## src/rtl/cmd_rx_parser.sv

```systemverilog
// Byte-stream packet parser (SYNC 0xAA, LEN, OP, payload, CRC-8) feeding the triangle-draw stage.
// Valid packets are published on the command port; draw packets also raise a one-cycle draw request.
module cmd_rx_parser #(
    parameter int MAX_PAYLOAD    = 4,
    parameter int TIMEOUT_CYCLES = 1000
) (
    input  logic                     CLK,
    input  logic                     rst,
    input  logic                     rx_valid,
    input  logic [7:0]               rx_data,
    input  logic                     draw_busy,
    output logic                     draw_req_pulse,
    output logic [15:0]              edge_addr,
    output logic                     cmd_valid,
    output logic [7:0]               cmd_opcode,
    output logic [7:0]               cmd_len,
    output logic [8*MAX_PAYLOAD-1:0] cmd_payload,
    output logic                     err_pulse,
    output logic [2:0]               err_code,
    output logic [2:0]               dbg_state
);
    localparam int         TW       = $clog2(TIMEOUT_CYCLES + 1);
    localparam logic [7:0] SYNC     = 8'hAA;
    localparam logic [7:0] OP_DRAW  = 8'h06;
    localparam logic [7:0] MAX_LEN  = 8'(MAX_PAYLOAD + 2);
    localparam logic [2:0] ERR_CRC  = 3'd1;
    localparam logic [2:0] ERR_LEN  = 3'd2;
    localparam logic [2:0] ERR_TMO  = 3'd3;
    localparam logic [2:0] ERR_BUSY = 3'd4;
    localparam logic [2:0] ERR_FMT  = 3'd5;

    typedef enum logic [2:0] {S_HUNT, S_LEN, S_OP, S_PAYLOAD, S_CRC} state_t;

    state_t                   state_q, state_d;
    logic [7:0]               len_q, len_d;
    logic [7:0]               op_q, op_d;
    logic [7:0]               idx_q, idx_d;
    logic [7:0]               crc_q, crc_d;
    logic [8*MAX_PAYLOAD-1:0] buf_q, buf_d;
    logic [TW-1:0]            tmo_q, tmo_d;
    logic                     draw_req_q, draw_req_d;
    logic [15:0]              edge_addr_q, edge_addr_d;
    logic                     cmd_valid_q, cmd_valid_d;
    logic [7:0]               cmd_opcode_q, cmd_opcode_d;
    logic [7:0]               cmd_len_q, cmd_len_d;
    logic [8*MAX_PAYLOAD-1:0] cmd_payload_q, cmd_payload_d;
    logic                     err_pulse_q, err_pulse_d;
    logic [2:0]               err_code_q, err_code_d;

    logic bad_len, last_payload, timeout_hit;

    // CRC-8, poly 0x07, MSB-first, one byte folded in per call.
    function automatic logic [7:0] crc8_step(input logic [7:0] crc, input logic [7:0] data);
        logic [7:0] c;
        c = crc ^ data;
        for (int i = 0; i < 8; i++) c = c[7] ? ((c << 1) ^ 8'h07) : (c << 1);
        return c;
    endfunction

    assign bad_len      = (rx_data < 8'd2) || (rx_data > MAX_LEN);
    assign last_payload = (idx_q == len_q - 8'd3);
    // A byte arriving in the expiry cycle keeps the packet alive.
    assign timeout_hit  = (state_q != S_HUNT) && !rx_valid && (tmo_q == TW'(TIMEOUT_CYCLES - 1));

    always_ff @(posedge CLK) begin
        if (rst) begin
            state_q       <= S_HUNT;
            len_q         <= '0;
            op_q          <= '0;
            idx_q         <= '0;
            crc_q         <= '0;
            buf_q         <= '0;
            tmo_q         <= '0;
            draw_req_q    <= 1'b0;
            edge_addr_q   <= '0;
            cmd_valid_q   <= 1'b0;
            cmd_opcode_q  <= '0;
            cmd_len_q     <= '0;
            cmd_payload_q <= '0;
            err_pulse_q   <= 1'b0;
            err_code_q    <= '0;
        end else begin
            state_q       <= state_d;
            len_q         <= len_d;
            op_q          <= op_d;
            idx_q         <= idx_d;
            crc_q         <= crc_d;
            buf_q         <= buf_d;
            tmo_q         <= tmo_d;
            draw_req_q    <= draw_req_d;
            edge_addr_q   <= edge_addr_d;
            cmd_valid_q   <= cmd_valid_d;
            cmd_opcode_q  <= cmd_opcode_d;
            cmd_len_q     <= cmd_len_d;
            cmd_payload_q <= cmd_payload_d;
            err_pulse_q   <= err_pulse_d;
            err_code_q    <= err_code_d;
        end
    end

    always_comb begin
        state_d = state_q;
        case (state_q)
            S_HUNT:    if (rx_valid && rx_data == SYNC) state_d = S_LEN;
            S_LEN:     if (rx_valid) state_d = bad_len ? S_HUNT : S_OP;
            S_OP:      if (rx_valid) state_d = (len_q > 8'd2) ? S_PAYLOAD : S_CRC;
            S_PAYLOAD: if (rx_valid && last_payload) state_d = S_CRC;
            S_CRC:     if (rx_valid) state_d = S_HUNT;
            default:   state_d = S_HUNT;
        endcase
        if (timeout_hit) state_d = S_HUNT;
    end

    always_comb begin
        len_d         = len_q;
        op_d          = op_q;
        idx_d         = idx_q;
        crc_d         = crc_q;
        buf_d         = buf_q;
        draw_req_d    = 1'b0;
        cmd_valid_d   = 1'b0;
        err_pulse_d   = 1'b0;
        edge_addr_d   = edge_addr_q;
        cmd_opcode_d  = cmd_opcode_q;
        cmd_len_d     = cmd_len_q;
        cmd_payload_d = cmd_payload_q;
        err_code_d    = err_code_q;
        if (state_q == S_HUNT || rx_valid || timeout_hit) tmo_d = '0;
        else tmo_d = tmo_q + TW'(1);
        case (state_q)
            // Idle in HUNT keeps the partial packet state cleared, so any abort discards it.
            S_HUNT: begin
                idx_d = '0;
                crc_d = '0;
                buf_d = '0;
            end
            S_LEN: if (rx_valid) begin
                if (bad_len) begin
                    err_pulse_d = 1'b1;
                    err_code_d  = ERR_LEN;
                end else begin
                    len_d = rx_data;
                    crc_d = crc8_step(8'h00, rx_data);
                end
            end
            S_OP: if (rx_valid) begin
                op_d  = rx_data;
                crc_d = crc8_step(crc_q, rx_data);
            end
            S_PAYLOAD: if (rx_valid) begin
                for (int i = 0; i < MAX_PAYLOAD; i++)
                    if (idx_q == 8'(i)) buf_d[8*i +: 8] = rx_data;
                idx_d = idx_q + 8'd1;
                crc_d = crc8_step(crc_q, rx_data);
            end
            S_CRC: if (rx_valid) begin
                if (rx_data != crc_q) begin
                    err_pulse_d = 1'b1;
                    err_code_d  = ERR_CRC;
                end else begin
                    cmd_valid_d   = 1'b1;
                    cmd_opcode_d  = op_q;
                    cmd_len_d     = len_q - 8'd2;
                    cmd_payload_d = buf_q;
                    if (op_q == OP_DRAW) begin
                        if (len_q != 8'd4) begin
                            err_pulse_d = 1'b1;
                            err_code_d  = ERR_FMT;
                        end else if (draw_busy) begin
                            err_pulse_d = 1'b1;
                            err_code_d  = ERR_BUSY;
                        end else begin
                            draw_req_d  = 1'b1;
                            edge_addr_d = {buf_q[7:0], buf_q[15:8]};
                        end
                    end
                end
            end
            default: ;
        endcase
        if (timeout_hit) begin
            err_pulse_d = 1'b1;
            err_code_d  = ERR_TMO;
        end
    end

    assign draw_req_pulse = draw_req_q;
    assign edge_addr      = edge_addr_q;
    assign cmd_valid      = cmd_valid_q;
    assign cmd_opcode     = cmd_opcode_q;
    assign cmd_len        = cmd_len_q;
    assign cmd_payload    = cmd_payload_q;
    assign err_pulse      = err_pulse_q;
    assign err_code       = err_code_q;
    assign dbg_state      = state_q;
endmodule

```

## config.mk

```make
export PLATFORM = asap7
export DESIGN_NAME = cmd_rx_parser
export DESIGN_NICKNAME = d
export VERILOG_FILES = /design/src/rtl/cmd_rx_parser.sv
export SDC_FILE = /design/constraint.sdc
export NUM_CORES = 1
export LEC_CHECK = 0
export ABC_CLOCK_PERIOD_IN_PS = 445
export BUFFER_PORTS_ARGS = -buffer_cell BUFx2_ASAP7_75t_R
export CORE_UTILIZATION = 50
export CORNER = BC
export CTS_BUF_LIST = BUFx4_ASAP7_75t_R BUFx8_ASAP7_75t_R
export DETAILED_ROUTE_END_ITERATION = 10
export PLACE_DENSITY = 0.67
export SETUP_SLACK_MARGIN = 50.0
export SYNTH_ARGS = -nofsm -noshare
export SYNTH_HDL_FRONTEND = slang
export SYNTH_SLANG_ARGS = --single-unit
```

## constraint.sdc

```tcl
# times in ps, capacitances in fF
create_clock -name CLK -period 445 [get_ports CLK]
set_input_delay 22.25 -clock CLK [delete_from_list [all_inputs] [get_ports CLK]]
set_output_delay 22.25 -clock CLK [all_outputs]
set_load 2 [all_outputs]
```

==> results of run 1 <==
==> stage by stage <==
step | total power (uW) | util [%]
after floorplan | 559.8 | -
after global placement | 562.1 | 52.71
after detailed placement | 562.4 | 52.71
after CTS | 987.9 | 55.85
after global routing | 1004 | 55.89
final | 984.8 | 55.89
==> path summary, 6_finish.rpt <==
path                                   to  slack (ps)  depth (start not counted)
worst max-delay path            buf_q[16]         162                          6
worst min-delay path             crc_q[6]           2                          3
worst max register to register  buf_q[16]         162                          6
worst min register to register   tmo_q[8]          46                          2
==> worst max-delay path, cell delays in order, from the launching register on <==
cell      delay (ps)
DFFHQNx1          58
NOR2x1            17
AND2x2            58
AND4x1            35
AO21x1            54
AND3x1            24
OA21x2            15
==> sequential cells by signal, summed over array words and instances, names as in the netlist <==
signal	flops
buf_q	32
cmd_payload	32
edge_addr	16
tmo_q	10
cmd_len	8
cmd_opcode	8
crc_q	8
idx_q	8
len_q	8
op_q	8
dbg_state	3
err_code	3
cmd_valid	1
draw_req_pulse	1
err_pulse	1
==> metal layers <==
metal  routed length (um)  part of all wire [%]  track usage (%)
M7                      0                     0                0
M6                      0                     0                0
M5                     43                   2.2            1.984
M4                    175                   8.9            2.884
M3                    972                    50            17.95
M2                    767                    39            20.33
==> power breakdown <==
| part | leakage, uW | internal [uW] | total, uW | switching [uW] |
|---|---|---|---|---|
| Clock | 0.00394 | 200 | 437 | 238 |
| Combinational | 0.0507 | 23.5 | 49.8 | 26.2 |
| Sequential | 0.0243 | 497 | 498 | 0.252 |
| Total | 0.0789 | 720 | 985 | 264 |
==> cell families after synthesis <==
family | Yosys count
xor gates and xnor gates | 45
buffers and inverters | 154
and+or+nand+nor | 276
AOI/OAI and AO/OA | 174
DFF | 147
==> synthesized netlist by cell type, types with 3 or more instances <==
library cell / n / area (um2)
XOR2x2: 17 / 2.726
OA21x2: 38 / 3.878
AO221x1: 7 / 1.021
OR2x2: 9 / 0.7873
INVx1: 95 / 4.155
NAND3x1: 9 / 1.443
BUFx6f: 7 / 1.021
AOI21x1: 15 / 1.750
BUFx2: 35 / 2.552
DFFHQNx1: 147 / 42.87
XNOR2x2: 25 / 4.010
AND3x1: 48 / 4.199
OAI21x1: 6 / 0.6998
OR5x1: 6 / 0.6998
XOR2x1: 3 / 0.5249
NAND2x1: 91 / 7.961
OR4x1: 4 / 0.4082
BUFx3: 14 / 1.225
AO21x1: 17 / 1.487
NOR2x1: 43 / 3.762
AND4x1: 13 / 1.327
OA211x2: 88 / 10.26
AND2x2: 21 / 1.837
OR3x1: 29 / 2.537
==> cell type report <==
cell class              count  area [um2]
clock inverters            15       2.785
inverters                  96       4.228
repair buffers             98       7.232
flip-flops and latches    147       42.87
multi-input cells         495       52.21
fillers                  1026       91.01
well taps                 106       3.091
clock buffers              17       2.901
==> what timing repair did <==
item                                   4_1_cts  5_1_grt
gates resized for setup                      0        0
hold buffers                                11        1
endpoints found under the hold margin       26        1
==> results.py, run 1 <==
metrics = {
    "outcome": {
        "outcome": "completed",
    },
    "floorplan": {
        "io_pins": 85,
        "rows": 53,
        "die_h_um": 16.44,
        "die_area_um2": 270.4,
        "start_util_pct": 50.56,
        "dieWidth_um": 16.44,
        "core_um2": 206.3,
    },
    "yosys": {
        "synthXorXnorAreaFrac_pct": 6.960,
        "synth-adder-area-share_pct": 0,
        "syn_inst": 796,
        "yosysWarnings": 1,
        "async_flop_share_pct": 0,
        "synth.cell_area_um2": 104.3,
        "synth_compound_area_share_pct": 18.80,
        "syn_nets": 808,
        "ys_seq_area_share_pct": 41.09,
        "ys_ff_latch": 147,
        "synth_ff_type": "DFFHQNx1",
        "synth_comb_area_leader": "simple AND/OR/NAND/NOR gates",
        "synthSimpleGateAreaFrac_pct": 24.29,
        "synth.avg_cell_area_um2": 0.1311,
        "synthDistinctLibCells": 32,
    },
    "timing": {
        "whs_ps": 1.765,
        "period_needed_ps": 283.5,
        "hold_viol": 0,
        "fin_tns_setup_ps": 0,
        "skew_ps": 5.844,
        "slew_viol_final": 0,
        "setup_viol": 0,
        "period_share_pct": 63.70,
        "layout_setup_ws_ps": 161.5,
        "slew_headroom_pct": 59.54,
        "timing.fmax_mhz": 3528,
        "worst_pin_slew_ps": 129.5,
        "grt_setup_unrepaired": "no",
    },
    "power": {
        "power_density_nw_per_um2": 8541,
        "peakVddDrop_mv": 3.237,
        "p_leak_uw": 0.07891,
    },
    "placed_design": {
        "dp_hpwl_mm": 1.399,
        "dp_cells": 930,
        "dp_slack_ps": 161.3,
        "port_buffers": 84,
        "placed_cell_area_um2": 108.8,
        "routabilityCongestion": 0.5636,
    },
    "finish": {
        "layout_commonest_cell": "DFFHQNx1",
        "drive_gt1_share_pct": 38.36,
        "final_nets": 867,
        "finalNonFillerCells": 974,
        "stdcell_area_um2": 115.3,
        "diodes": 0,
        "area_delta_synth_final_pct": 10.54,
        "final_cell_mix": "DFFHQNx1, BUFx2, INVx1, NAND2x1, OA211x2",
    },
    "clock_tree": {
        "h-tree-depth": 4,
        "cts_buffers": 17,
        "clk_pin_slew_ps": 16,
        "clockRootBuffer": "BUFx4",
        "clkSinkCount": 147,
        "clockBufferDepth": 2,
        "postCtsSetupBuffers": 0,
        "insertion_delay_ps": 60,
        "cts_tree": "done",
    },
    "global_routing": {
        "grt_max_degree": 63,
        "grt_pass1_vias": 6406,
        "grt_pass1_wl_mm": 3.082,
        "overflow": 0,
        "grt_use_total_pct": 8.851,
    },
    "setup_path": {
        "startpoint_type": "register",
        "path_class": "reg -> reg",
        "regToRegStartpoint": "dbg_state[1]",
        "critPathRequiredTime_ps": 494,
        "end_kind": "register",
        "startpoint": "dbg_state[1]",
        "crit_arrival_ps": 332,
        "path_max_fanout": 37,
    },
    "routing": {
        "wirelength_mm": 1.959,
        "ant_nets": 0,
        "vias": 6970,
        "drc": 0,
        "first_pass_iters": 4,
        "first_iter_violations": 166,
        "vias_per_cell": 7.156,
        "wire_per_inst_um": 2.011,
    },
    "hold_path": {
        "holdCritStartpoint": "rst",
        "hold_class": "in -> reg",
    },
    "run": {
        "maxCapViolations": 0,
    },
}
(Power assumes the default switching activity.)
==> inputs of run 2 (changes only) <==
--- a/config.mk
+++ b/config.mk
@@ -5,13 +5,14 @@
 export SDC_FILE = /design/constraint.sdc
 export NUM_CORES = 1
 export LEC_CHECK = 0
-export ABC_CLOCK_PERIOD_IN_PS = 445
+export ABC_AREA = 1
+export ABC_CLOCK_PERIOD_IN_PS = 245
 export BUFFER_PORTS_ARGS = -buffer_cell BUFx2_ASAP7_75t_R
 export CORE_UTILIZATION = 50
 export CORNER = BC
 export CTS_BUF_LIST = BUFx4_ASAP7_75t_R BUFx8_ASAP7_75t_R
 export DETAILED_ROUTE_END_ITERATION = 10
-export PLACE_DENSITY = 0.67
+export PLACE_DENSITY = 0.7
 export SETUP_SLACK_MARGIN = 50.0
 export SYNTH_ARGS = -nofsm -noshare
 export SYNTH_HDL_FRONTEND = slang
==> constraint.sdc (replaced) <==
# times in ps, capacitances in fF
create_clock -name CLK -period 245 [get_ports CLK]
set_input_delay 12.25 -clock CLK [delete_from_list [all_inputs] [get_ports CLK]]
set_output_delay 12.25 -clock CLK [all_outputs]
set_load 2 [all_outputs]
==> results.py, run 2 <==
metrics = {
    "yosys": {
        "yosys.area.top_type": "DFFHQNx1",
        "ys_ff_latch": 147,
        "yosysWarnings": 1,
        "synth_ff_type": "DFFHQNx1",
        "syn_inst": 876,
        "synth_most_common_cell": "INVx1",
        "synthTopCellsByArea": "DFFHQNx1, OA21x2, NAND2x1, INVx1, NOR2x1",
        "synth.avg_cell_area_um2": 0.1243,
        "async_flop_share_pct": 0,
        "synth_top_area_share_pct": 39.36,
        "synth.cell_area_um2": 108.9,
        "synthTopCellsByCount": "INVx1, DFFHQNx1, OA21x2, NAND2x1, NOR2x1",
        "ys_seq_area_share_pct": 39.36,
        "synthDistinctLibCells": 32,
        "syn_nets": 888,
    },
    "global_routing": {
        "grt_pass1_vias": 7008,
        "grt_max_degree": 61,
        "overflow": 0,
        "grt_use_total_pct": 9.512,
        "grt_pass1_wl_mm": 3.441,
    },
    "power": {
        "finalPower_uw": 1741,
        "internal_power_uw": 1333,
        "p_leak_uw": 0.1005,
        "switching_share_pct": 23.42,
        "p_sw_uw": 407.7,
        "power_density_nw_per_um2": 13020,
        "p_clk_share_pct": 40.1,
        "peakVddDrop_mv": 4.453,
        "power_frac_comb_pct": 7.8,
        "pwr-share-seq_pct": 52.1,
    },
    "finish": {
        "final_cell_mix": "INVx1, DFFHQNx1, OA21x2, BUFx2, BUFx3",
        "area_delta_synth_final_pct": 22.77,
        "diodes": 0,
        "drive_gt1_share_pct": 46.77,
        "fillCellCount": 1098,
        "final_nets": 1069,
        "utilization_pct": 62.44,
        "layout_commonest_cell": "INVx1",
    },
    "timing": {
        "setup_viol": 0,
        "hold_viol": 0,
        "period_share_pct": 87.96,
        "timing.fmax_mhz": 4640,
        "grt_setup_unrepaired": "yes",
        "whs_ps": 1.993,
        "worst_pin_slew_ps": 117.4,
        "slew_headroom_pct": 63.31,
        "skew_ps": 4.537,
        "fin_tns_setup_ps": 0,
        "period_needed_ps": 215.5,
        "layout_setup_ws_ps": 29.51,
        "slew_viol_final": 0,
    },
    "setup_path": {
        "crit_buf_inv": 2,
        "crit_arrival_ps": 264,
        "startpoint_type": "register",
        "path_max_fanout": 8,
        "r2r_slack_ps": 30,
        "regToRegStartpoint": "crc_q[1]",
        "path_common_cell": "NAND2x2",
        "critPathRequiredTime_ps": 293,
        "cpMaxStageDelayCell": "DFFHQNx1",
        "path_cells": "XOR2x2 -> AND2x2 -> AND2x4 -> NAND2x2 -> NOR2x1 -> NAND2x2 -> INVx4 -> BUFx12f -> AO21x1 -> AOI21x1",
        "reg2reg_depth": 10,
        "path_delay_family": "simple AND/OR/NAND/NOR gates",
        "max_stage_delay_ps": 43,
        "end_kind": "register",
        "path_class": "reg -> reg",
        "r2r-end": "cmd_payload[29]",
    },
    "routing": {
        "wire_per_inst_um": 1.868,
        "drc": 0,
        "vias_per_cell": 6.479,
        "wirelength_mm": 2.195,
        "vias": 7613,
        "first_iter_violations": 176,
        "first_pass_iters": 4,
        "ant_nets": 0,
    },
    "floorplan": {
        "rows": 54,
        "start_util_pct": 50.86,
        "io_pins": 85,
        "dieWidth_um": 16.76,
        "die_h_um": 16.76,
        "core_um2": 214.2,
        "die_area_um2": 280.8,
    },
    "outcome": {
        "outcome": "completed",
    },
    "placed_design": {
        "dp_hpwl_mm": 1.476,
        "dp_slack_ps": 13.49,
        "routabilityCongestion": 0.5559,
        "port_buffers": 84,
    },
    "clock_tree": {
        "clockRootBuffer": "BUFx4",
        "cts_tree": "done",
        "clkSinkCount": 147,
        "cts_buffers": 17,
        "clk_pin_slew_ps": 15,
        "h-tree-depth": 4,
        "insertion_delay_ps": 59,
        "clockBufferDepth": 2,
    },
    "hold_path": {
        "hold_depth": 4,
        "holdCritStartpoint": "rst",
        "hold_class": "in -> reg",
        "hold_path_end": "buf_q[28]",
    },
    "run": {
        "maxCapViolations": 0,
    },
}
run 2: cell count changes in the layout (fill, tap and decap cells not counted), sizes merged, moves of 26 or more:
cell | before | now
BUF | 115 | 215
INV | 106 | 181
OA211 | 88 | 17
OA21 | 38 | 108
NOR2 | 43 | 83
OAI21 | 6 | 32
run 2: power by group through the flow:
stage          clock (uW)  sequential, uW  combinational (uW)
2_1_floorplan           0             936                 102
3_3_place_gp            0             936                 116
3_5_place_dp            0             936                 116
4_1_cts               705             907                 129
5_1_grt               737             906                 140
6_report              698             907                 136
run 2: cells by family after synthesis:
| family | share of synthesized area [%] |
|---|---|
| adders and majority gates | 0.1205 |
| AOI/OAI and AO/OA | 23.29 |
| DFF | 39.36 |
| buffers and inverters | 9.866 |
| xor gates and xnor gates | 6.479 |
| and+or+nand+nor | 20.88 |
run 2: repair_timing:
| item | in CTS | in global routing |
|---|---|---|
| resized for setup | 56 | 15 |
| setup buffers | 49 | 25 |
| hold buffers | 12 | 0 |
| hold endpoints to repair | 21 | 0 |
| pin swaps | 45 | 41 |
| endpoints found under the setup margin | 115 | 116 |
| gates cloned | 10 | 0 |
run 2: layout make-up:
cell class / count / area [um2] / share of cell area, %
repair inverters: 3 / 0.2479 / 0.1854
clock inverters: 10 / 0.7582 / 0.5670
multi-input cells: 524 / 57.94 / 43.33
repair buffers: 196 / 17.57 / 13.14
well taps: 108 / 3.149 / 2.355
flip-flops and latches: 147 / 43.00 / 32.16
clock buffers: 19 / 3.178 / 2.377
inverters: 168 / 7.873 / 5.888
run 2: worst max path at each step:
stage / start / end / slack [ps] / cells past startpoint
after floorplan: len_q[4] / edge_addr[6] / 20 / 11
after global placement: dbg_state[2] / buf_q[26] / 19 / 11
after detailed placement: dbg_state[2] / buf_q[24] / 13 / 11
after CTS: crc_q[1] / edge_addr[9] / 33 / 10
after global routing: crc_q[3] / edge_addr[4] / 24 / 10
final: crc_q[1] / cmd_payload[29] / 30 / 10
run 2: per-stage QoR:
stage | std cells | cell area [um2]
floorplan | 876 | 111.2
global placement | 1050 | 118.5
detailed placement | 1050 | 118.5
CTS | 1150 | 130.8
global route | 1175 | 133.7
finish | 1175 | 133.7
run 2: metal layers:
layer	up-vias	global-route usage, %	wire length, um	share of wire (%)
M4	71	2.420	152	6.9
M2	4097	21.62	882	40
M7	-	0	0	0
M5	0	2.449	54	2.5
M3	323	19.71	1104	50
M1	3122	-	-	-
M6	0	0	0	0
run 2: worst min-delay path, stage by stage:
cell and delay [ps]:
BUFx2 10, BUFx2 13, INVx2 14, AND2x2 20
==> inputs of run 3 (changes only) <==
--- a/config.mk
+++ b/config.mk
@@ -8,11 +8,13 @@
 export ABC_AREA = 1
 export ABC_CLOCK_PERIOD_IN_PS = 245
 export BUFFER_PORTS_ARGS = -buffer_cell BUFx2_ASAP7_75t_R
-export CORE_UTILIZATION = 50
+export CELL_PAD_IN_SITES_DETAIL_PLACEMENT = 0
+export CELL_PAD_IN_SITES_GLOBAL_PLACEMENT = 1
+export CORE_UTILIZATION = 44
 export CORNER = BC
-export CTS_BUF_LIST = BUFx4_ASAP7_75t_R BUFx8_ASAP7_75t_R
+export CTS_BUF_LIST = BUFx2_ASAP7_75t_R BUFx4_ASAP7_75t_R BUFx8_ASAP7_75t_R
 export DETAILED_ROUTE_END_ITERATION = 10
-export PLACE_DENSITY = 0.7
+export PLACE_DENSITY = 0.76
 export SETUP_SLACK_MARGIN = 50.0
 export SYNTH_ARGS = -nofsm -noshare
 export SYNTH_HDL_FRONTEND = slang
==> results.py, run 3 (same netlist as run 2, synthesis figures left out) <==
metrics = {
    "power": {
        "internal_power_uw": 1334,
        "finalPower_uw": 1829,
        "pwr-share-seq_pct": 49.4,
        "peakVddDrop_mv": 4.733,
        "power_density_nw_per_um2": 13400,
        "p_leak_uw": 0.1023,
        "power_frac_comb_pct": 7.3,
        "p_sw_uw": 494.7,
        "p_clk_share_pct": 43.3,
        "switching_share_pct": 27.05,
    },
    "setup_path": {
        "r2r_slack_ps": 29,
        "max_stage_delay_ps": 47,
        "path_class": "reg -> reg",
        "startpoint_type": "register",
        "path_max_fanout": 5,
        "regToRegStartpoint": "len_q[5]",
        "cp.depth": 11,
        "path_delay_family": "simple AND/OR/NAND/NOR gates",
        "path_cells": "NAND2x2 -> NOR2x2 -> AND2x2 -> AND2x4 -> AND3x1 -> NAND2x1 -> NOR2x2 -> INVx8 -> BUFx12f -> NAND2x2 -> AOI21x1",
        "end_kind": "register",
        "critPathRequiredTime_ps": 291,
        "crit_arrival_ps": 262,
        "reg2reg_depth": 11,
        "crit_buf_inv": 2,
        "r2r-end": "edge_addr[2]",
        "cpMaxStageDelayCell": "DFFHQNx2",
    },
    "floorplan": {
        "die_area_um2": 314.5,
        "core_um2": 241.0,
        "dieWidth_um": 17.73,
        "die_h_um": 17.73,
        "start_util_pct": 45.19,
        "rows": 57,
        "io_pins": 85,
    },
    "timing": {
        "whs_ps": 1.476,
        "hold_viol": 0,
        "worst_pin_slew_ps": 130.3,
        "period_share_pct": 88.11,
        "grt_setup_unrepaired": "yes",
        "skew_ps": 5.365,
        "setup_viol": 0,
        "slew_viol_final": 0,
        "timing.fmax_mhz": 4632,
        "fin_tns_setup_ps": 0,
        "period_needed_ps": 215.9,
        "slew_headroom_pct": 59.29,
    },
    "clock_tree": {
        "clk_pin_slew_ps": 16,
        "h-tree-depth": 4,
        "insertion_delay_ps": 60,
        "clockRootBuffer": "BUFx4",
        "cts_buffers": 17,
        "cts_tree": "done",
        "clkSinkCount": 147,
        "clockBufferDepth": 2,
    },
    "routing": {
        "wl_m4_um": 135,
        "wirelength_mm": 2.269,
        "wire_per_inst_um": 1.916,
        "first_pass_iters": 4,
        "drc": 0,
        "first_iter_violations": 97,
        "vias": 7661,
        "ant_nets": 0,
        "m3WireLength_mm": 1.133,
        "wl_m2_um": 961,
        "vias_per_cell": 6.470,
    },
    "global_routing": {
        "grt_pass1_wl_mm": 3.548,
        "grt_max_degree": 65,
        "grt_pass1_vias": 6976,
        "overflow": 0,
        "grt_use_total_pct": 8.735,
    },
    "finish": {
        "stdcell_area_um2": 136.5,
        "regArea_um2": 43.00,
        "area_delta_synth_final_pct": 25.35,
        "multi_input_area_um2": 58.23,
        "fillCellCount": 1304,
        "utilization_pct": 56.65,
        "drive_gt1_share_pct": 47.10,
        "layout_commonest_cell": "INVx1",
        "final_nets": 1069,
        "final_cell_mix": "INVx1, DFFHQNx1, OA21x2, BUFx2, BUFx3",
        "diodes": 0,
    },
    "hold_path": {
        "hold_path_end": "len_q[7]",
        "holdCritStartpoint": "rx_valid",
        "hold_class": "in -> reg",
        "hold_depth": 4,
    },
    "placed_design": {
        "dp_hpwl_mm": 1.541,
        "routabilityCongestion": 0.5590,
        "port_buffers": 84,
        "placed_cell_area_um2": 118.7,
    },
    "run": {
        "maxCapViolations": 0,
    },
    "outcome": {
        "outcome": "completed",
    },
}
-- run 3: worst max path at each step --
| stage | start | end | slack (ps) |
|---|---|---|---|
| floorplan | len_q[4] | edge_addr[6] | 20 |
| global placement | dbg_state[2] | buf_q[26] | 17 |
| detailed placement | crc_q[3] | cmd_len[3] | 15 |
| CTS | len_q[5] | edge_addr[15] | 32 |
| global route | len_q[5] | edge_addr[14] | 25 |
| finish | len_q[5] | edge_addr[2] | 29 |
-- run 3: power by group through the flow --
stage	clock network [uW]	registers, uW	logic [uW]
final	792	904	133
after detailed placement	0	936	117
after global placement	0	936	117
after CTS	799	905	128
after global routing	827	903	137
after floorplan	0	936	102
-- run 3: worst reg2reg max path: stages (launching register included) --
cell and delay (ps):
DFFHQNx2 47, NAND2x2 15, NOR2x2 9, AND2x2 17, AND2x4 14, AND3x1 12
NAND2x1 14, NOR2x2 23, INVx8 13, BUFx12f 21, NAND2x2 9, AOI21x1 9
-- run 3: metrics by stage --
stage	std cells	setup WS, ps
floorplan	876	20.35
global placement	1055	16.92
detailed placement	1055	15.17
CTS	1168	32.47
global route	1184	24.60
finish	1184	29.13
-- run 3: area by class of cell --
class	count	area share, %
Multi-Input combinational cell	525	42.65
Tap cell	114	2.435
Inverter	168	5.756
Sequential cell	147	31.49
Timing Repair Buffer	197	13.20
Timing Repair inverter	1	0.04272
Clock inverter	15	2.296
Clock buffer	17	2.125
-- run 3: what timing repair did --
| item | 4_1_cts | 5_1_grt |
|---|---|---|
| pin swaps | 46 | 55 |
| hold endpoints to repair | 21 | 0 |
| cloned | 6 | 1 |
| gates resized for setup | 57 | 17 |
| hold buffers | 15 | 0 |
| endpoints found under the setup margin | 122 | 115 |
| setup buffers | 60 | 15 |
-- run 3: routing by layer --
layer	share of wire, %	up-vias	track usage (%)
M6	0	0	0
M2	42	4177	20.36
M5	1.7	0	1.666
M3	50	294	17.99
M1	-	3127	-
M7	0	-	0
M4	5.9	63	2.326
